The PDK used here is ASAP7 with modified .lib files: the timing, capacitance and power values were changed, while the .lef, .gds and wire RC files are unchanged. All results below are for the modified .lib, and differ from what the original PDK gives.

File: src/rtl/cycle_seq_pkg.sv
// rtl/cycle_seq_pkg.sv - shared state encodings and default counter width for the cycle sequencer
package cycle_seq_pkg;

   localparam int CNT_W_DEFAULT = 16;

   localparam logic [2:0] ST_IDLE   = 3'd0;
   localparam logic [2:0] ST_FETCH  = 3'd1;
   localparam logic [2:0] ST_DECODE = 3'd2;
   localparam logic [2:0] ST_EXEC   = 3'd3;
   localparam logic [2:0] ST_MEM    = 3'd4;
   localparam logic [2:0] ST_WB     = 3'd5;
   localparam logic [2:0] ST_HALTED = 3'd6;

   typedef enum logic [2:0] {
      S_IDLE   = ST_IDLE,
      S_FETCH  = ST_FETCH,
      S_DECODE = ST_DECODE,
      S_EXEC   = ST_EXEC,
      S_MEM    = ST_MEM,
      S_WB     = ST_WB,
      S_HALTED = ST_HALTED
   } state_t;

endpackage

File: src/rtl/cycle_sequencer_instr_counter.sv
// rtl/cycle_sequencer_instr_counter.sv - wrapping retired-instruction counter
module instr_counter #(
   parameter int CNT_W = cycle_seq_pkg::CNT_W_DEFAULT
) (
   input  logic             clk,
   input  logic             rst,
   input  logic             inc,
   output logic [CNT_W-1:0] count
);

   // Natural binary overflow gives the wrap from all-ones back to zero.
   always_ff @(posedge clk) begin
      if (rst) begin
         count <= '0;
      end else if (inc) begin
         count <= count + 1'b1;
      end
   end

endmodule

File: src/rtl/cycle_sequencer.sv
// rtl/cycle_sequencer.sv - Moore instruction phase sequencer with retired-instruction count
// Optional MEM phase with mem_ready wait is built when CYCLE_SEQ_MEM_PHASE_EN is defined.
module cycle_sequencer #(
   parameter int CNT_W = cycle_seq_pkg::CNT_W_DEFAULT
) (
   input  logic             clk,
   input  logic             rst,
   input  logic             run,
   input  logic             stall,
   input  logic             halt,
   input  logic             mem_ready,
   output logic             fetch_en,
   output logic             decode_en,
   output logic             exec_en,
   output logic             mem_en,
   output logic             wb_en,
   output logic             busy,
   output logic             halted,
   output logic [CNT_W-1:0] instr_cnt
);

   import cycle_seq_pkg::*;

   state_t state;
   state_t state_nx;
   logic   halt_pend;
   logic   retire;

   // A halt seen in the same cycle as HALTED entry is consumed by that entry.
   always_ff @(posedge clk) begin
      if (rst) begin
         state     <= S_IDLE;
         halt_pend <= 1'b0;
      end else begin
         state <= state_nx;
         if (state_nx == S_HALTED && state != S_HALTED) begin
            halt_pend <= 1'b0;
         end else if (halt) begin
            halt_pend <= 1'b1;
         end
      end
   end

   always_comb begin
      state_nx  = state;
      fetch_en  = 1'b0;
      decode_en = 1'b0;
      exec_en   = 1'b0;
      mem_en    = 1'b0;
      wb_en     = 1'b0;
      busy      = 1'b0;
      halted    = 1'b0;
      retire    = 1'b0;
      case (state)
         S_IDLE: begin
            if (run) state_nx = S_FETCH;
         end
         S_FETCH: begin
            fetch_en = 1'b1;
            busy     = 1'b1;
            if (!stall) state_nx = S_DECODE;
         end
         S_DECODE: begin
            decode_en = 1'b1;
            busy      = 1'b1;
            if (!stall) state_nx = S_EXEC;
         end
         S_EXEC: begin
            exec_en = 1'b1;
            busy    = 1'b1;
`ifdef CYCLE_SEQ_MEM_PHASE_EN
            if (!stall) state_nx = S_MEM;
`else
            if (!stall) state_nx = S_WB;
`endif
         end
`ifdef CYCLE_SEQ_MEM_PHASE_EN
         S_MEM: begin
            mem_en = 1'b1;
            busy   = 1'b1;
            if (!stall && mem_ready) state_nx = S_WB;
         end
`endif
         S_WB: begin
            wb_en = 1'b1;
            busy  = 1'b1;
            if (!stall) begin
               retire = 1'b1;
               if (halt_pend || halt) begin
                  state_nx = S_HALTED;
               end else if (run) begin
                  state_nx = S_FETCH;
               end else begin
                  state_nx = S_IDLE;
               end
            end
         end
         S_HALTED: begin
            halted = 1'b1;
            // Leaving only on run=0 forces a fresh run edge to restart.
            if (!run) state_nx = S_IDLE;
         end
         default: begin
            state_nx = S_IDLE;
         end
      endcase
   end

`ifndef CYCLE_SEQ_MEM_PHASE_EN
   logic unused_mem_ready;
   assign unused_mem_ready = mem_ready;
`endif

   instr_counter #(
      .CNT_W (CNT_W)
   ) u_instr_counter (
      .clk   (clk),
      .rst   (rst),
      .inc   (retire),
      .count (instr_cnt)
   );

endmodule

File: config.mk
export PLATFORM = asap7
export DESIGN_NAME = cycle_sequencer
export DESIGN_NICKNAME = d
export VERILOG_FILES = /design/src/rtl/cycle_seq_pkg.sv /design/src/rtl/cycle_sequencer_instr_counter.sv /design/src/rtl/cycle_sequencer.sv
export SDC_FILE = /design/constraint.sdc
export NUM_CORES = 1
export LEC_CHECK = 0
export ABC_AREA = 1
export BC_NLDM_LIB_FILES = /design/modified/asap7sc7p5t_AO_RVT_FF_nldm_211120.lib /design/modified/asap7sc7p5t_INVBUF_RVT_FF_nldm_220122.lib /design/modified/asap7sc7p5t_OA_RVT_FF_nldm_211120.lib /design/modified/asap7sc7p5t_SIMPLE_RVT_FF_nldm_211120.lib /design/modified/asap7sc7p5t_SEQ_RVT_FF_nldm_220123.lib
export BUFFER_PORTS_ARGS = -buffer_cell BUFx4_ASAP7_75t_R
export CORE_MARGIN = 1.2
export CORE_UTILIZATION = 30
export CORNER = BC
export DETAILED_ROUTE_END_ITERATION = 6
export MAX_ROUTING_LAYER = M5
export PLACE_DENSITY = 0.49
export SLEW_MARGIN = 20
export SYNTH_ARGS = -nofsm -noshare
export SYNTH_HDL_FRONTEND = slang
export SYNTH_SLANG_ARGS = --single-unit
File: constraint.sdc
# times in ps, capacitances in fF
create_clock -name clk -period 320 [get_ports clk]
set_input_delay 48 -clock clk [delete_from_list [all_inputs] [get_ports clk]]
set_output_delay 48 -clock clk [all_outputs]
set_load 0.5 [all_outputs]
File: asap7_excerpts/config.mk
# From asap7/config.mk (excerpt)
# The design's config.mk overrides what is set with ?=.
export DONT_USE_CELLS          = *x1p*_ASAP7* *xp*_ASAP7*
export DONT_USE_CELLS          += SDF* ICG*
export IO_PLACER_H             ?= M4
export IO_PLACER_V             ?= M5
export PLACE_DENSITY ?= 0.60
export MIN_ROUTING_LAYER       ?= M2
export MIN_CLK_ROUTING_LAYER   ?= M4
export MAX_ROUTING_LAYER       ?= M7
File: asap7_excerpts/tech.lef
# From asap7/lef/asap7_tech_1x_201209.lef (excerpt)
LAYER M2
  TYPE ROUTING ;
  DIRECTION HORIZONTAL ;
  WIDTH 0.018 ;
  PITCH 0.045 0.036 ;
END M2
LAYER M3
  TYPE ROUTING ;
  DIRECTION VERTICAL ;
  PITCH 0.036 ;
  WIDTH 0.018 ;
END M3
LAYER M4
  TYPE ROUTING ;
  DIRECTION HORIZONTAL ;
  PITCH 0.048 ;
  WIDTH 0.024 ;
END M4
LAYER M5
  TYPE ROUTING ;
  DIRECTION VERTICAL ;
  PITCH 0.048 ;
  WIDTH 0.024 ;
END M5
LAYER M6
  TYPE ROUTING ;
  DIRECTION HORIZONTAL ;
  PITCH 0.064 ;
  WIDTH 0.032 ;
END M6
LAYER M7
  TYPE ROUTING ;
  DIRECTION VERTICAL ;
  PITCH 0.064 ;
  WIDTH 0.032 ;
  TYPE ROUTING ;
  DIRECTION VERTICAL ;
END M7
# From asap7/lef/asap7sc7p5t_28_R_1x_220121a.lef (excerpt)
SITE asap7sc7p5t
  CLASS CORE ;
  SIZE 0.054 BY 0.270 ;
END asap7sc7p5t
File: asap7_excerpts/setRC.tcl
# From asap7/setRC.tcl (excerpt)
# Resistance in kohm and capacitance in fF, per um of wire. Final timing uses extracted values instead.
set_layer_rc -layer M2 -resistance 4.62311E-02 -capacitance 1.84542E-01
set_layer_rc -layer M3 -resistance 3.63251E-02 -capacitance 1.53955E-01
set_layer_rc -layer M4 -resistance 2.03083E-02 -capacitance 1.89434E-01
set_layer_rc -layer M5 -resistance 1.93005E-02 -capacitance 1.71593E-01
set_layer_rc -layer M6 -resistance 1.18619E-02 -capacitance 1.76146E-01
set_layer_rc -layer M7 -resistance 1.25311E-02 -capacitance 1.47030E-01
set_wire_rc -signal -resistance 3.23151E-02 -capacitance 1.73323E-01
set_wire_rc -clock -resistance 5.13971E-02 -capacitance 1.44549E-01
File: asap7_excerpts/modified/cells.lib
/* modified .lib: these are not the original PDK's values */
/* An excerpt, not the whole library; the values are the modified ones that the flow read. Cells:
   for some kinds of gate, the type with the most instances after synthesis (run 1). Some cells of
   the worst setup path after synthesis (run 1) are included. Delay tables are given for some arcs
   of that path, cut to the rows and columns near its slews and loads. Of an arc's conditions, only
   those that set its delay on the path are kept. Further tables are examples, with their first few
   index points only. Units and nominal conditions, the same in each file, are given once. Other
   cells, attributes and tables are omitted. */
/* /design/modified/asap7sc7p5t_AO_RVT_FF_nldm_211120.lib (modified) */
library (asap7sc7p5t_AO_RVT_FF_nldm_211120) {
  delay_model : table_lookup;
  capacitive_load_unit (1,ff);
  leakage_power_unit : "1pW";
  time_unit : "1ps";
  voltage_unit : "1V";
  nom_voltage : 0.77;
  lu_table_template (delay_template_7x7_x1) {
    variable_1 : input_net_transition;
    variable_2 : total_output_net_capacitance;
  }
  cell (AO21x1_ASAP7_75t_R) {
    area : 0.08748;
    leakage_power () {
      value : 108.26;
    }
    pin (Y) {
      direction : output;
      function : "(A1 * A2) + (B)";
    }
    pin (A1) {
      direction : input;
      capacitance : 0.539407;
      rise_capacitance : 0.539407;
      fall_capacitance : 0.532089;
    }
    pin (A2) {
      direction : input;
      capacitance : 0.551731;
      rise_capacitance : 0.551731;
      fall_capacitance : 0.551581;
    }
    pin (B) {
      direction : input;
      capacitance : 0.551983;
      rise_capacitance : 0.545332;
      fall_capacitance : 0.551983;
    }
  }
  cell (AOI21x1_ASAP7_75t_R) {
    area : 0.11664;
    pin (Y) {
      direction : output;
      function : "(!A1 * !B) + (!A2 * !B)";
      timing () {
        related_pin : "B";
        timing_sense : negative_unate;
        timing_type : combinational;
        when : "(A1 * !A2)";
        cell_rise (delay_template_7x7_x1) {
          index_1 ("10, 20");
          index_2 ("0.36, 0.72, 1.44, 2.88");
          values ( \
            "6.27902, 7.05478, 8.55083, 11.4651", \
            "7.89118, 8.92655, 10.8067, 13.9478" \
          );
        }
      }
    }
    pin (A1) {
      direction : input;
      capacitance : 1.07862;
      rise_capacitance : 1.06425;
      fall_capacitance : 1.07862;
    }
    pin (A2) {
      direction : input;
      capacitance : 0.9481;
      rise_capacitance : 0.947291;
      fall_capacitance : 0.9481;
    }
    pin (B) {
      direction : input;
      capacitance : 1.08021;
      rise_capacitance : 1.08021;
      fall_capacitance : 1.07804;
    }
  }
}
/* /design/modified/asap7sc7p5t_INVBUF_RVT_FF_nldm_220122.lib (modified) */
library (asap7sc7p5t_INVBUF_RVT_FF_nldm_211120) {
  lu_table_template (delay_template_7x7_x1) {
    variable_1 : input_net_transition;
    variable_2 : total_output_net_capacitance;
  }
  cell (BUFx6f_ASAP7_75t_R) {
    area : 0.1458;
    leakage_power () {
      value : 221.791;
    }
    pin (Y) {
      direction : output;
      function : "A";
      timing () {
        related_pin : "A";
        timing_sense : positive_unate;
        timing_type : combinational;
        cell_rise (delay_template_7x7_x1) {
          index_1 ("5, 10, 20");
          index_2 ("2.88, 5.76");
          values ( \
            "6.37237, 7.34063", \
            "7.27046, 8.23382", \
            "8.71553, 9.69006" \
          );
        }
      }
    }
    pin (A) {
      direction : input;
      capacitance : 1.73311;
      rise_capacitance : 1.73311;
      fall_capacitance : 1.72851;
    }
  }
  cell (INVx1_ASAP7_75t_R) {
    area : 0.04374;
    leakage_power () {
      value : 44.358;
    }
    pin (Y) {
      direction : output;
      function : "!A";
      timing () {
        related_pin : "A";
        timing_sense : negative_unate;
        timing_type : combinational;
        cell_fall (delay_template_7x7_x1) {
          index_1 ("10, 20");
          index_2 ("0.72, 1.44, 2.88");
          values ( \
            "5.85133, 7.85734, 11.256", \
            "7.36699, 10.0586, 14.2153" \
          );
        }
      }
    }
    pin (A) {
      direction : input;
      capacitance : 0.909342;
      rise_capacitance : 0.909292;
      fall_capacitance : 0.909342;
    }
  }
  cell (INVx2_ASAP7_75t_R) {
    area : 0.05832;
    pin (Y) {
      direction : output;
      function : "!A";
      timing () {
        related_pin : "A";
        timing_sense : negative_unate;
        timing_type : combinational;
        cell_rise (delay_template_7x7_x1) {
          index_1 ("40, 80");
          index_2 ("2.88, 5.76, 11.52");
          values ( \
            "14.8016, 20.9485, 30.04", \
            "19.9626, 28.1488, 40.4489" \
          );
        }
      }
    }
    pin (A) {
      direction : input;
      capacitance : 1.7562;
      rise_capacitance : 1.75492;
      fall_capacitance : 1.7562;
    }
  }
}
/* /design/modified/asap7sc7p5t_OA_RVT_FF_nldm_211120.lib (modified) */
library (asap7sc7p5t_OA_RVT_FF_nldm_211120) {
  lu_table_template (delay_template_7x7_x1) {
    variable_1 : input_net_transition;
    variable_2 : total_output_net_capacitance;
  }
  cell (OA21x2_ASAP7_75t_R) {
    area : 0.10206;
    leakage_power () {
      value : 94.7144;
    }
    pin (Y) {
      direction : output;
      function : "(A1 * B) + (A2 * B)";
      timing () {
        related_pin : "A1";
        timing_sense : positive_unate;
        timing_type : combinational;
        cell_rise (delay_template_7x7_x1) {
          index_1 ("5, 10, 20");
          index_2 ("1.44, 2.88, 5.76");
          values ( \
            "9.15246, 10.6333, 13.1699", \
            "10.0077, 11.4889, 14.0235", \
            "11.6473, 13.1133, 15.6427" \
          );
        }
      }
    }
    pin (A1) {
      direction : input;
      capacitance : 0.735845;
      rise_capacitance : 0.726043;
      fall_capacitance : 0.735845;
    }
    pin (A2) {
      direction : input;
      capacitance : 0.771703;
      rise_capacitance : 0.771703;
      fall_capacitance : 0.771621;
    }
    pin (B) {
      direction : input;
      capacitance : 0.757222;
      rise_capacitance : 0.757222;
      fall_capacitance : 0.74881;
    }
  }
}
/* /design/modified/asap7sc7p5t_SIMPLE_RVT_FF_nldm_211120.lib (modified) */
library (asap7sc7p5t_SIMPLE_RVT_FF_nldm_250407) {
  lu_table_template (delay_template_7x7) {
    variable_1 : input_net_transition;
    variable_2 : total_output_net_capacitance;
  }
  power_lut_template (power_template_7x7) {
    variable_1 : input_transition_time;
    variable_2 : total_output_net_capacitance;
  }
  cell (AND2x2_ASAP7_75t_R) {
    area : 0.08748;
    cell_leakage_power : 65.8004;
    leakage_power () {
      value : 65.8004;
    }
    pin (Y) {
      direction : output;
      function : "(A * B)";
      timing () {
        related_pin : "A";
        timing_sense : positive_unate;
        timing_type : combinational;
        cell_rise (delay_template_7x7) {
          index_1 ("5, 10, 20");
          index_2 ("1.44, 2.88");
          values ( \
            "8.35609, 9.7869", \
            "8.91383, 10.3433", \
            "9.90922, 11.3462" \
          );
        }
      }
      internal_power () {
        related_pin : "B";
        rise_power (power_template_7x7) {
          index_1 ("5, 10, 20");
          index_2 ("1.44, 2.88");
          values ( \
            "0.947057, 0.978683", \
            "0.932737, 0.960381", \
            "0.914715, 0.931814" \
          );
        }
      }
    }
    pin (A) {
      direction : input;
      capacitance : 0.531595;
      rise_capacitance : 0.531595;
      fall_capacitance : 0.520982;
    }
    pin (B) {
      direction : input;
      capacitance : 0.54239;
      rise_capacitance : 0.541571;
      fall_capacitance : 0.54239;
    }
  }
  cell (NAND2x1_ASAP7_75t_R) {
    area : 0.08748;
    cell_leakage_power : 51.8462;
    leakage_power () {
      value : 51.8462;
    }
    pin (Y) {
      direction : output;
      function : "(!A) + (!B)";
      timing () {
        related_pin : "A";
        timing_sense : negative_unate;
        timing_type : combinational;
        cell_rise (delay_template_7x7) {
          index_1 ("5, 10, 20");
          index_2 ("0.72, 1.44, 2.88");
          values ( \
            "6.1264, 7.70819, 10.7829", \
            "7.42124, 9.01248, 12.1082", \
            "9.7125, 11.6058, 14.8236" \
          );
        }
      }
    }
    pin (A) {
      direction : input;
      capacitance : 1.42425;
      rise_capacitance : 1.42425;
      fall_capacitance : 1.37981;
    }
    pin (B) {
      direction : input;
      capacitance : 1.42633;
      rise_capacitance : 1.4242;
      fall_capacitance : 1.42633;
    }
  }
  cell (NOR2x1_ASAP7_75t_R) {
    area : 0.08748;
    cell_leakage_power : 59.176;
    leakage_power () {
      value : 59.176;
    }
    pin (Y) {
      direction : output;
      function : "(!A * !B)";
      timing () {
        related_pin : "B";
        timing_sense : negative_unate;
        timing_type : combinational;
        cell_fall (delay_template_7x7) {
          index_1 ("5, 10, 20");
          index_2 ("0.72, 1.44, 2.88");
          values ( \
            "3.22817, 4.24927, 6.19416", \
            "3.97249, 5.0805, 7.04435", \
            "4.93376, 6.39884, 8.74177" \
          );
        }
      }
      internal_power () {
        related_pin : "B";
        rise_power (power_template_7x7) {
          index_1 ("5, 10");
          index_2 ("0.72, 1.44, 2.88");
          values ( \
            "0.710988, 0.727419, 0.740634", \
            "0.69272, 0.706346, 0.724303" \
          );
        }
      }
    }
    pin (A) {
      direction : input;
      capacitance : 1.06765;
      rise_capacitance : 1.0317;
      fall_capacitance : 1.06765;
    }
    pin (B) {
      direction : input;
      capacitance : 1.08211;
      rise_capacitance : 1.08211;
      fall_capacitance : 1.08019;
    }
  }
  cell (OR3x1_ASAP7_75t_R) {
    area : 0.08748;
    cell_leakage_power : 69.8944;
    leakage_power () {
      value : 69.8944;
    }
    pin (Y) {
      direction : output;
      function : "(A) + (B) + (C)";
      timing () {
        related_pin : "A";
        timing_sense : positive_unate;
        timing_type : combinational;
        cell_rise (delay_template_7x7) {
          index_1 ("5, 10");
          index_2 ("0.72, 1.44, 2.88");
          values ( \
            "7.88857, 9.53222, 12.613", \
            "8.99984, 10.6456, 13.7323" \
          );
        }
      }
    }
    pin (A) {
      direction : input;
      capacitance : 0.849804;
      rise_capacitance : 0.849804;
      fall_capacitance : 0.848207;
    }
    pin (B) {
      direction : input;
      capacitance : 0.797143;
      rise_capacitance : 0.781898;
      fall_capacitance : 0.797143;
    }
    pin (C) {
      direction : input;
      capacitance : 0.840148;
      rise_capacitance : 0.823112;
      fall_capacitance : 0.840148;
    }
  }
  cell (TIELOx1_ASAP7_75t_R) {
    area : 0.04374;
    cell_leakage_power : 2.06384;
    leakage_power () {
      value : 2.06384;
    }
    pin (L) {
      direction : output;
      function : "0";
    }
  }
}
/* /design/modified/asap7sc7p5t_SEQ_RVT_FF_nldm_220123.lib (modified) */
library (asap7sc7p5t_SEQ_RVT_FF_nldm_220123) {
  lu_table_template (delay_template_7x7) {
    variable_1 : input_net_transition;
    variable_2 : total_output_net_capacitance;
  }
  power_lut_template (passive_power_template_7x1) {
    variable_1 : input_transition_time;
  }
  cell (DFFHQNx1_ASAP7_75t_R) {
    area : 0.2916;
    leakage_power () {
      value : 155.219;
    }
    pin (QN) {
      direction : output;
      function : "IQN";
      timing () {
        related_pin : "CLK";
        timing_sense : non_unate;
        timing_type : rising_edge;
        cell_fall (delay_template_7x7) {
          index_1 ("5, 10");
          index_2 ("5.76, 11.52");
          values ( \
            "51.434, 66.5072", \
            "52.9931, 68.0512" \
          );
        }
      }
    }
    pin (CLK) {
      direction : input;
      capacitance : 0.454149;
      rise_capacitance : 0.450181;
      fall_capacitance : 0.454149;
      internal_power () {
        when : "(!D * !QN)";
        fall_power (passive_power_template_7x1) {
          index_1 ("5, 10, 20");
          values ( \
            "0.897824, 0.890577, 0.884126" \
          );
        }
      }
    }
    pin (D) {
      direction : input;
      capacitance : 0.540574;
      rise_capacitance : 0.540574;
      fall_capacitance : 0.538753;
    }
    ff (IQN,IQNN) {
      clocked_on : "CLK";
      next_state : "!D";
    }
  }
}
# results with the modified .lib
======== After elaboration in Yosys (flattened, before gate mapping) ========
Cells that the tools add are included.
operators by class
  add/subtract/negate cells ............... 1
  equality and inequality tests ........... 7
  mux-type cells .......................... 17
  reduce and logical (&&, ||, !) cells .... 5
operators by type and width
  operator                 count
  $mux W3                  7
  $pmux W3 S6              1
  $add A16 B1 Y16 const B  1
  $eq A3 B3 Y1 const B     3
  $mux W1                  9
  $eq A3 B2 Y1 const B     2
  $reduce_or A4 Y1         1
  $eq A3 B1 Y1 const B     1
  $logic_not A3 Y1         1
  $ne A3 B3 Y1 const B     1
  $reduce_or A2 Y1         1
  $logic_and A1 B1 Y1      1
  $logic_or A1 B1 Y1       1
storage, ports and cells
  bits in registers ....................... 20
  input port bits ......................... 6
  output and inout port bits .............. 23
  logic and storage cells ................. 33

======== Depth between registers and ports, before layout ========
Gate-level depths: netlist (run 1).
  depth in word-level cells ............... 7
  gate-level depth with buffers ........... 7
  depth with buffers taken out ............ 7

======== Modules after synthesis ========
From an unflattened synthesis (run 1), not the netlist that was laid out.
second synthesis, totals
  cell total of the unflattened synthesis .. 163
  area, all modules ....................... 20.456 um^2
modules (own cells, without submodules)
  module           times used  cells each  area each (um^2)  sequential area each (um^2)
  instr_counter    1           113         14.959            4.666
  cycle_sequencer  1           50          5.497             1.166

======== Least setup slack after synthesis (run 1) ========
Ideal clock, no wire load.
  kind .................................... register to output
  start ................................... register state[2]
  end ..................................... output busy
  arrival time ............................ 87.1 ps
  required time ........................... 272.0 ps
  path slack .............................. 184.9 ps
  cell stages (with the launch flop) ...... 5
  path buffers ............................ 0
  cell sequence ........................... DFFHQNx1 INVx2 NOR2x1 AOI21x1 INVx1
between the ends
  longest elaborated chain between the ends .. 3
  elaborated cells between the ends (all ways) .. 6
  those cells by class .................... eq/ne (4); mux (1); reduce/logical (1)
ends and longest elaborated chain
  item                                        line                   text
  start, declared                             cycle_sequencer.sv:24  state_t state;
  start signal, assigned                      cycle_sequencer.sv:35  state <= state_nx;
  $eq A3 B3 Y1, or another cell as far along  cycle_sequencer.sv:54  case (state)
  $reduce_or A4 Y1 (no source line) *         --
  $mux W1 *                                   cycle_sequencer.sv:54
  end, declared                               cycle_sequencer.sv:17  output logic busy,
Every way passes the cells marked *; elsewhere a longest branch is shown, timed or not.

======== Worst setup path after layout (run 1) ========
Ends and elaborated chain as after synthesis.

======== Cells and area after synthesis (run 1), for the excerpt's cell types ========
instances and area
  library cell      count  total area (um^2)
  DFFHQNx1          20     5.832
  INVx1             18     0.787
  NOR2x1            17     1.487
  AND2x2            12     1.050
  AO21x1            8      0.700
  NAND2x1           7      0.612
  AOI21x1           6      0.700
  OA21x2            6      0.612
  INVx2             3      0.175
  BUFx6f            1      0.146
  OR3x1             1      0.087
  TIELOx1           1      0.044
  other types (15)  42     5.293
  all cells         142    17.525

======== Worst setup path after synthesis (run 1), arc by arc ========
Ideal clock, no wire load.
launch
  kind .................................... register to output
  launch clock arrival .................... 0.0 ps
arcs
  library cell  timing arc  edge in and out  slew at the input (ps)  fanout  load capacitance (fF)  arc delay (ps)
  DFFHQNx1      CLK -> QN   rise -> fall     0.0                     5       6.22                   51.1
  INVx2         A -> Y      fall -> rise     41.1                    4       2.93                   15.0
  NOR2x1        B -> Y      rise -> fall     18.2                    3       2.14                   7.3
  AOI21x1       B -> Y      fall -> rise     13.1                    1       0.91                   8.0
  INVx1         A -> Y      rise -> fall     12.9                    1       0.50                   5.6
end of the path
  arrival time ............................ 87.1 ps
  required time ........................... 272.0 ps
  path slack .............................. 184.9 ps

# results with the modified .lib
==> metrics.yaml, run 1 <==
layout:
  final_cell_mix: "BUFx4 (26), DFFHQNx1 (20), INVx1 (18)"
  nFillCells: 305
  final_common_cell: "BUFx4"
  drive_above_1_share_pct: 40.5
  multi_input_area_sq_um: 10.1
  area_growth_pct: 23.6
  regArea_sq_um: 5.83
  nets: 176
  antenna_cells: 0
  instances_no_fill: 222
  final_area_sq_um: 21.7
detailed_routing:
  wirelength_um: 323
  drtIter0Drc: 18
  vias: 1188
  viasPerCell: 5.35
  ant_nets: 0
  dr.pass1.iters: 3
  drc: 0
  avgRoutedWirePerCell_um: 1.45
cts:
  cts_max_level: 1
  cts_resized: 0
  clock-sinks: 20
  cts_tree: "done"
  hold_buffers: 0
  path_clk_slew_ps: 14
  clockBufferDepth: 2
  numCtsBuffers: 3
  cts_setup_buffers: 0
  cts_root_buf: "BUFx2"
  clock_latency_ps: 20
status:
  status: "complete, no violations"
worst_setup_path:
  ff2ff_setup_slack_ps: 184
  cp_slowest_cell: "DFFHQNx1"
  worstPathBufferInverterCount: 3
  crit_path_cell_trace: "INVx2 > NOR2x1 > AOI21x1 > INVx1 > BUFx4"
  required_ps: 272
  arrival_ps: 126
  start_kind: "flip-flop"
  endpoint_kind: "output port"
  path_delay_family: "flip-flops"
  slowest_delay_ps: 56
  critPathMaxFanout: 5
  critPathKind: "reg2out"
power:
  irDropWorstVdd_uv: 1750
  seqPwrFrac_pct: 59.4
  switchingPower_uw: 43.4
  power.static_leakage_nw: 13.0
  power_density_nw_per_um2: 9450
  clkPwrFrac_pct: 24.3
  switching_share_pct: 21.2
  p_int_uw: 161
  combPwrFrac_pct: 16.3
global_routing:
  grt_max_degree: 14
  grt-ovfl-total: 0
  grt_usage_pct: 5.39
  grt_pass1_wl_um: 529
  grt_pass1_vias: 1182
place:
  place_hpwl_um: 255
  dp_slack_ps: 169
  port_buffers: 26
  place_inst: 219
  placedInstanceArea_sq_um: 21.4
  place_congestion: 0.558
floorplanning:
  die_w_um: 10.0
  io_pins: 29
  die_y_um: 10.0
  rows: 27
  die-area_sq_um: 101
  initial_core_util_pct: 31.8
  core_sq_um: 55.1
synthesis:
  syn-cell-area_sq_um: 17.5
  ys_seq_area_share_pct: 33.3
  avgSynthCellArea_sq_um: 0.123
  synth-seq-cells: 20
  synthCells: 142
  synthDistinctLibCells: 27
  yosysWarnings: 1
  synth_nets: 148
timing:
  relSlewSlack_pct: 77.8
  period_minus_slack_ps: 174
  setup_viol: 0
  clock_skew_ps: 1.97
  finalWorstSetupSlack_ps: 146
  tightestPinTransition_ps: 71.0
  fin_crit_sh_pct: 54.3
  finalHoldViolations: 0
  slew_viol_final: 0
  fmax_ghz: 5.75
  setup_tns_ps: 0
  rsz0062_at_grt: "no"
hold_path:
  min_path_type: "in2reg"
job:
  drv_cap: 0
## state kept, by name, summed over array words and instances (netlist names)
name                   flops
halt_pend                  1
state                      3
u_instr_counter.count     16
## synthesized netlist by cell type
master | count | area share [%]
NOR2x1 | 17 | 8.5
AND4x2 | 3 | 2.0
NOR3x2 | 1 | 1.7
INVx2 | 3 | 1.0
AND3x1 | 11 | 5.5
AOI211x1 | 1 | 1.0
DFFHQNx1 | 20 | 33
AND2x2 | 12 | 6.0
TIELOx1 | 1 | 0.25
OR3x1 | 1 | 0.50
NOR3x1 | 5 | 4.6
INVx1 | 18 | 4.5
NAND2x1 | 7 | 3.5
OA211x2 | 2 | 1.3
AOI21x1 | 6 | 4.0
BUFx2 | 1 | 0.42
BUFx6f | 1 | 0.83
OA21x2 | 6 | 3.5
AO21x2 | 1 | 0.58
AND3x4 | 4 | 4.7
OAI21x1 | 3 | 2.0
NOR2x2 | 3 | 2.5
BUFx3 | 1 | 0.50
INVx4 | 3 | 1.5
NAND2x2 | 1 | 0.83
AND4x1 | 2 | 1.2
AO21x1 | 8 | 4.0
## cell families after synthesis
kind of cell           after synthesis  synth area share, %
AND/OR/NAND/NOR                     67                 41.3
AO/OA/AOI/OAI                       27                 16.4
buffers and inverters               27                 8.74
flip-flops                          20                 33.3
other                                1                0.250
## per-layer routing
metal	track usage, %	wire length (um)
M7	-	0
M3	7.58	143
M6	-	0
M4	1.34	17
M2	9.52	145
M5	1.81	16
## power groups by stage
stage | sequential [mW] | clock, mW | combinational [mW]
finish | 0.122 | 0.0498 | 0.0334
global placement | 0.125 | 0 | 0.0335
detailed placement | 0.125 | 0 | 0.0336
global route | 0.122 | 0.0535 | 0.0346
floorplan | 0.125 | 0 | 0.0236
CTS | 0.122 | 0.0507 | 0.0336
## per-stage QoR
stage / utilization, % / hold WS, ps / power (mW)
after detailed placement: 38.9 / 37.9 / 0.159
after floorplan: - / 36.4 / 0.149
final: 39.3 / 36.9 / 0.205
after CTS: 39.3 / 35.8 / 0.206
after global routing: 39.3 / 36.5 / 0.210
after global placement: 38.9 / 37.5 / 0.159
## cell type report
cell class	count	area share (%)
multi-input cells	94	46.7
flip-flops and latches	20	26.9
repair buffers	26	12.2
well taps	54	7.27
inverters	24	5.65
clock buffers	3	1.01
tie cells	1	0.202
## path summary, 6_finish.rpt
path	depth (start not counted)	startpoint	endpoint
worst max register to register	5	state[0]	u_instr_counter.count[10]
worst min-delay path	2	rst	u_instr_counter.count[2]
worst min register to register	2	halt_pend	halt_pend
worst max-delay path	5	state[2]	busy
Power figures use the tool's default switching activity.
==> inputs of run 2 (changes only) <==
- ABC_AREA: 1 -> 0
- clock period: 320 -> 175 ps (I/O delays scaled with it)
# results with the modified .lib
==> run 2 against run 1 <==
Net effect: synthesized area decreased by 14%; combinational power up 67%; global-route usage barely moved; register-to-register slack got worse by 170 ps; non-clock buffer count rose by 14; via count decreased by 3.5%; synthesized cell count down 13%; largest power group unchanged; critical path type is now reg2reg; first-iteration DRC count decreased by 50%; final area down 6.8%.
==> metrics.yaml, run 2 <==
status:
  status: "complete, no violations"
synthesis:
  yosysTopAreaCellShare_pct: 38.6  # +5.3 points
  synthAdderAreaFrac_pct: 0  # unchanged
  synth_compound_area_share_pct: 9.75  # -6.6 points
  synthDistinctLibCells: 25  # -7.4%
  ys_seq_area_share_pct: 38.6  # +5.3 points
  yosysWarnings: 1  # unchanged
  synth_nets: 130  # -12%
  synth_xor_xnor_area_share_pct: 7.63  # +7.6 points
  ys_top_cells_by_area: "DFFHQNx1 (39%), AND3x1 (8.7%), INVx1 (5.8%)"
  synthCells: 124  # -13%
  yosys_most_used_dff: "DFFHQNx1"
  yosys.area_share.simple_pct: 34.2  # -7.2 points
  postSynth.asyncResetShare_pct: 0  # unchanged
  synth-seq-cells: 20  # unchanged
  yosys.area.top_type: "DFFHQNx1"
  synth_comb_area_leader: "simple AND/OR/NAND/NOR gates"
  avgSynthCellArea_sq_um: 0.122  # -1.3%
  synth_commonest_cells: "DFFHQNx1 (20), INVx1 (20), AND3x1 (15)"
  syn-cell-area_sq_um: 15.1  # -14%
detailed_routing:
  viasPerCell: 5.41  # +1.0%
  avgRoutedWirePerCell_um: 1.36  # -6.3%
  dr_wl_m4_um: 14  # -18%
  wirelength_um: 289  # -11%
  wl_m2_um: 125  # -14%
  vias: 1146  # -3.5%
  ant_nets: 0  # unchanged
  drtIter0Drc: 9  # -9
  drc: 0  # unchanged
  dr.pass1.iters: 2  # -1
  routed-wl-m3_um: 130  # -9.1%
layout:
  largest_reg_flops: 16  # unchanged
  largestRegisters: "u_instr_counter.count x16, state x3, halt_pend x1"
  drive_above_1_share_pct: 43.8  # +3.4 points
  antenna_cells: 0  # unchanged
  final_cell_mix: "BUFx4 (26), INVx1 (21), DFFHQNx1 (20)"
  nets: 169  # -4.0%
  instances_no_fill: 212  # -4.5%
  regMostFlops: "u_instr_counter.count"
  area_growth_pct: 33.7
  final_common_cell: "BUFx4"
global_routing:
  grt_max_degree: 14  # unchanged
  grt-ovfl-total: 0  # unchanged
  grt_pass1_wl_um: 483  # -8.7%
  grt_pass1_vias: 1138  # -3.7%
  grt_usage_pct: 5.43  # +0.041 points
floorplanning:
  initial_core_util_pct: 31.9  # +0.078 points
  die-area_sq_um: 90.2  # -11%
  rows: 25  # -7.4%
  die_w_um: 9.50  # -5.5%
  die_y_um: 9.50  # -5.5%
  io_pins: 29  # unchanged
  core_sq_um: 47.4  # -14%
cts:
  cts_root_buf: "BUFx2"
  hold_buffers: 0  # unchanged
  clockBufferDepth: 2  # unchanged
  numCtsBuffers: 3  # unchanged
  clock-sinks: 20  # unchanged
  cts_resized: 0  # unchanged
  clock_latency_ps: 19  # about the same
  cts_tree: "done"
  cts_setup_buffers: 0  # unchanged
  path_clk_slew_ps: 13  # about the same
  cts_max_level: 1  # unchanged
place:
  place_inst: 208  # -5.0%
  place_congestion: 0.518  # -7.2%
  place_hpwl_um: 222  # -13%
  port_buffers: 26  # unchanged
power:
  irDropWorstVdd_uv: 3280  # +87%
  power.static_leakage_nw: 12.9  # -0.44%
  power_density_nw_per_um2: 18200  # +92%
  finalPower_uw: 367  # +79%
worst_setup_path:
  critPathKind: "reg2reg"
  crit_path_cell_trace: "OR3x1 > OR4x2 > BUFx3 > OR4x1 > XNOR2x1 > AND2x2"
  ff2ff_setup_slack_ps: 18  # -165 ps
  start_kind: "flip-flop"
  cp_slowest_cell: "DFFHQNx1"
  required_ps: 190  # -82 ps
  arrival_ps: 172  # +46 ps
  endpoint_kind: "flip-flop"
  critPathMaxFanout: 9  # +4
  slowest_delay_ps: 41  # -15 ps
timing:
  slew_viol_final: 0  # unchanged
  clock_skew_ps: 1.13  # -0.836 ps
  setup_tns_ps: 0  # unchanged
  setup_viol: 0  # unchanged
  period_minus_slack_ps: 157
  rsz0062_at_grt: "no"
  finalHoldViolations: 0  # unchanged
  fin_crit_sh_pct: 89.5
  relSlewSlack_pct: 87.0  # +9.2 points
  fmax_ghz: 6.38
  tightestPinTransition_ps: 41.6  # -29.4 ps
job:
  drv_cap: 0  # unchanged
hold_path:
  min_path_type: "in2reg"
[run 2: changes by cell type in the layout (fill, tap and decap cells not counted), sizes merged, moves of 5 or more]
cell   delta
OR4       +9
AOI21     -5
AND4      -5
AO21      -5
NOR3      -6
OR3       +5
BUF      +14
NOR2     -19
XNOR2     +7
[run 2: cells by family (layout without fill, tap and decap cells)]
kind of cell | count (synthesis) | count (layout)
flip-flops | 20 | 20
AO/OA/AOI/OAI | 14 | 14
buffers and inverters | 27 | 65
other | 1 | 1
XOR/XNOR | 7 | 7
AND/OR/NAND/NOR | 55 | 55
[run 2: critical path, delay by kind of cell, from the launching register on]
kind	cells	cell delay, ps
DFF	1	41
and+or+nand+nor	4	86
buffers and inverters	1	13
xor gates and xnor gates	1	9
[run 2: final timing paths]
path	from	endpoint	depth (start not counted)
worst max-delay path	u_instr_counter.count[0]	u_instr_counter.count[8]	6
worst min-delay path	rst	state[1]	2
worst max register to register	u_instr_counter.count[0]	u_instr_counter.count[8]	6
worst min register to register	halt_pend	halt_pend	2
[run 2: area by class of cell]
class / count / area, sq um
Tap cell: 50 / 1.46
Multi-Input combinational cell: 76 / 7.79
Clock inverter: 1 / 0.0437
Inverter: 21 / 0.933
Clock buffer: 3 / 0.219
Fill cell: 268 / 27.2
Sequential cell: 20 / 5.83
Timing Repair Buffer: 40 / 3.88
Tie cell: 1 / 0.0437
[run 2: metrics by stage]
step / setup WS (ps) / area [sq um] / util [%] / hold WS, ps
floorplan: 1.54 / 15.1 / - / 19.9
global placement: 16.6 / 19.9 / 42.1 / 29.8
detailed placement: 15.9 / 19.9 / 42.1 / 29.8
CTS: 20.6 / 20.2 / 42.6 / 6.83
global route: 16.9 / 20.2 / 42.6 / 6.68
finish: 18.4 / 20.2 / 42.6 / 7.60
[run 2: metal layers]
layer | vias up | global-route usage [%] | part of all wire (%)
M7 | - | - | 0
M6 | 0 | - | 0
M5 | 0 | 2.09 | 6.6
M4 | 22 | 1.60 | 4.8
M3 | 40 | 7.60 | 45
M2 | 603 | 9.18 | 43
M1 | 481 | - | -
[run 2: power by group]
part | internal (mW) | leakage [nW] | switching (mW)
logic | 0.0369 | 9.39 | 0.0189
clock network | 0.0422 | 0.133 | 0.0514
registers | 0.216 | 3.39 | 0.00183
==> inputs of run 3 (changes only) <==
- CORE_MARGIN: 1.2 -> 3
# results with the modified .lib
==> run 3 against run 2 <==
Net effect: final cell count unchanged; clock-buffer cell count unchanged; critical path depth down 1; sequential power about the same; routed wire length up 12%; critical endpoint is now u_instr_counter.count[14]; sequential share of layout area about the same; critical path type unchanged; die area up 90%; largest power group unchanged; fmax up 2.0%.
==> metrics.yaml, run 3 (synthesized netlist as in run 2, its figures left out) <==
floorplanning:
  core_sq_um: 47.4  # unchanged
  initial_core_util_pct: 31.9  # unchanged
  die-area_sq_um: 171  # +90%
  rows: 25  # unchanged
  die_w_um: 13.1  # +38%
  io_pins: 29  # unchanged
  die_y_um: 13.1  # +38%
layout:
  area_growth_pct: 33.8  # about the same
  largest_reg_flops: 16  # unchanged
  antenna_cells: 0  # unchanged
  regMostFlops: "u_instr_counter.count"
  nets: 169  # unchanged
  final_common_cell: "BUFx4"
  drive_above_1_share_pct: 44.4  # +0.62 points
  final_cell_mix: "BUFx4 (26), INVx1 (20), DFFHQNx1 (20)"
  largestRegisters: "u_instr_counter.count x16, state x3, halt_pend x1"
  final_area_sq_um: 20.2  # about the same
detailed_routing:
  dr_wl_m4_um: 39  # +180%
  drtIter0Drc: 31  # +22
  vias: 1100  # -4.0%
  ant_nets: 0  # unchanged
  routed-wl-m3_um: 136  # +4.6%
  viasPerCell: 5.19  # -4.0%
  drc: 0  # unchanged
  wirelength_um: 324  # +12%
  avgRoutedWirePerCell_um: 1.53  # +12%
  wl_m2_um: 129  # +3.2%
  dr.pass1.iters: 2  # unchanged
timing:
  relSlewSlack_pct: 87.0  # about the same
  rsz0062_at_grt: "no"
  finalHoldViolations: 0  # unchanged
  period_minus_slack_ps: 153  # -3.14 ps
  setup_tns_ps: 0  # unchanged
  slew_viol_final: 0  # unchanged
  fin_crit_sh_pct: 87.7  # -1.8 points
  fmax_ghz: 6.52  # +2.0%
  clock_skew_ps: 1.59  # +0.459 ps
  tightestPinTransition_ps: 41.8  # +0.139 ps
  finalWorstSetupSlack_ps: 21.5  # +3.14 ps
  setup_viol: 0  # unchanged
power:
  clkPwrFrac_pct: 26.5  # +1.0 points
  combPwrFrac_pct: 15.0  # -0.2 points
  power_density_nw_per_um2: 18400  # +1.2%
  finalPower_uw: 371  # +1.3%
  irDropWorstVdd_uv: 3530  # +7.8%
  p_int_uw: 295  # +0.21%
  switchingPower_uw: 76.1  # +5.6%
  seqPwrFrac_pct: 58.4  # -0.9 points
  switching_share_pct: 20.5  # +0.83 points
  power.static_leakage_nw: 12.9  # +0.17%
worst_setup_path:
  arrival_ps: 167  # -5 ps
  start_kind: "flip-flop"
  reg2regPathDepth: 5  # -1
  crit_path_cell_trace: "OR4x1 > OR3x2 > OR5x1 > NAND2x1 > AND3x2"
  required_ps: 189  # -2 ps
  worstPathBufferInverterCount: 0  # -1
  r2r-start: "u_instr_counter.count[5]"
  startpoint: "u_instr_counter.count[5]"
  critPathKind: "reg2reg"
  critPathMaxFanout: 7  # -2
  ff2ff_setup_slack_ps: 22  # +3 ps
  slowest_delay_ps: 41  # about the same
  endpoint_kind: "flip-flop"
  path_delay_family: "simple AND/OR/NAND/NOR gates"
  rr_endpoint: "u_instr_counter.count[14]"
  cp_slowest_cell: "DFFHQNx1"
job:
  drv_cap: 0  # unchanged
global_routing:
  grt_pass1_vias: 1042  # -8.4%
  grt_usage_pct: 3.07  # -2.4 points
  grt_max_degree: 14  # unchanged
  grt_pass1_wl_um: 506  # +4.8%
  grt-ovfl-total: 0  # unchanged
place:
  port_buffers: 26  # unchanged
  dp_slack_ps: 16.6  # +0.686 ps
  placedInstanceArea_sq_um: 19.9  # unchanged
  place_congestion: 0.517  # -0.25%
  place_hpwl_um: 268  # +21%
cts:
  cts_tree: "done"
  path_clk_slew_ps: 14  # about the same
  clockBufferDepth: 2  # unchanged
  hold_buffers: 0  # unchanged
  clock-sinks: 20  # unchanged
  cts_root_buf: "BUFx2"
  clock_latency_ps: 20  # about the same
  cts_max_level: 1  # unchanged
  cts_setup_buffers: 0  # unchanged
  numCtsBuffers: 3  # unchanged
  cts_resized: 0  # unchanged
status:
  status: "complete, no violations"
hold_path:
  min_path_type: "in2reg"
  min_to: "state[1]"
  holdPathStages: 2  # unchanged
  min-delay-start: "rst"
[run 3: final cells by class]
type | instances | area [sq um]
multi-input combinational | 76 | 7.79
tap | 50 | 1.46
fill | 250 | 27.2
timing repair buffer | 40 | 3.88
tie | 1 | 0.0437
clock buffer | 3 | 0.219
clock inverter | 1 | 0.0583
inverter | 21 | 0.933
sequential | 20 | 5.83
[run 3: routing by layer]
metal / global-route usage [%] / part of all wire, % / vias to the layer above
M1: - / - / 480
M2: 4.84 / 40 / 555
M3: 4.05 / 42 / 48
M4: 1.79 / 12 / 17
M5: 0.983 / 6.2 / 0
M6: - / 0 / 0
M7: - / 0 / -
[run 3: how the worst max path moves through the flow]
stage                     slack [ps]  depth (start not counted)                         to
final                             22                          5  u_instr_counter.count[14]
after global routing              16                          6   u_instr_counter.count[8]
after CTS                         22                          6   u_instr_counter.count[8]
after detailed placement          17                          6   u_instr_counter.count[8]
after global placement            16                          7   u_instr_counter.count[8]
after floorplan                    2                          6  u_instr_counter.count[14]
[run 3: power by group through the flow]
stage	Sequential (mW)	Clock (mW)	Combinational [mW]
after global placement	0.224	0	0.0564
after floorplan	0.225	0	0.0339
after detailed placement	0.224	0	0.0564
after CTS	0.217	0.101	0.0565
after global routing	0.217	0.107	0.0582
final	0.217	0.0986	0.0558
[run 3: through the flow]
step / instances / hold WS [ps] / utilization (%)
after CTS: 212 / 6.74 / 42.6
final: 212 / 7.17 / 42.6
after global placement: 208 / 29.9 / 42.1
after detailed placement: 208 / 29.8 / 42.1
after floorplan: 124 / 19.9 / -
after global routing: 212 / 5.84 / 42.6
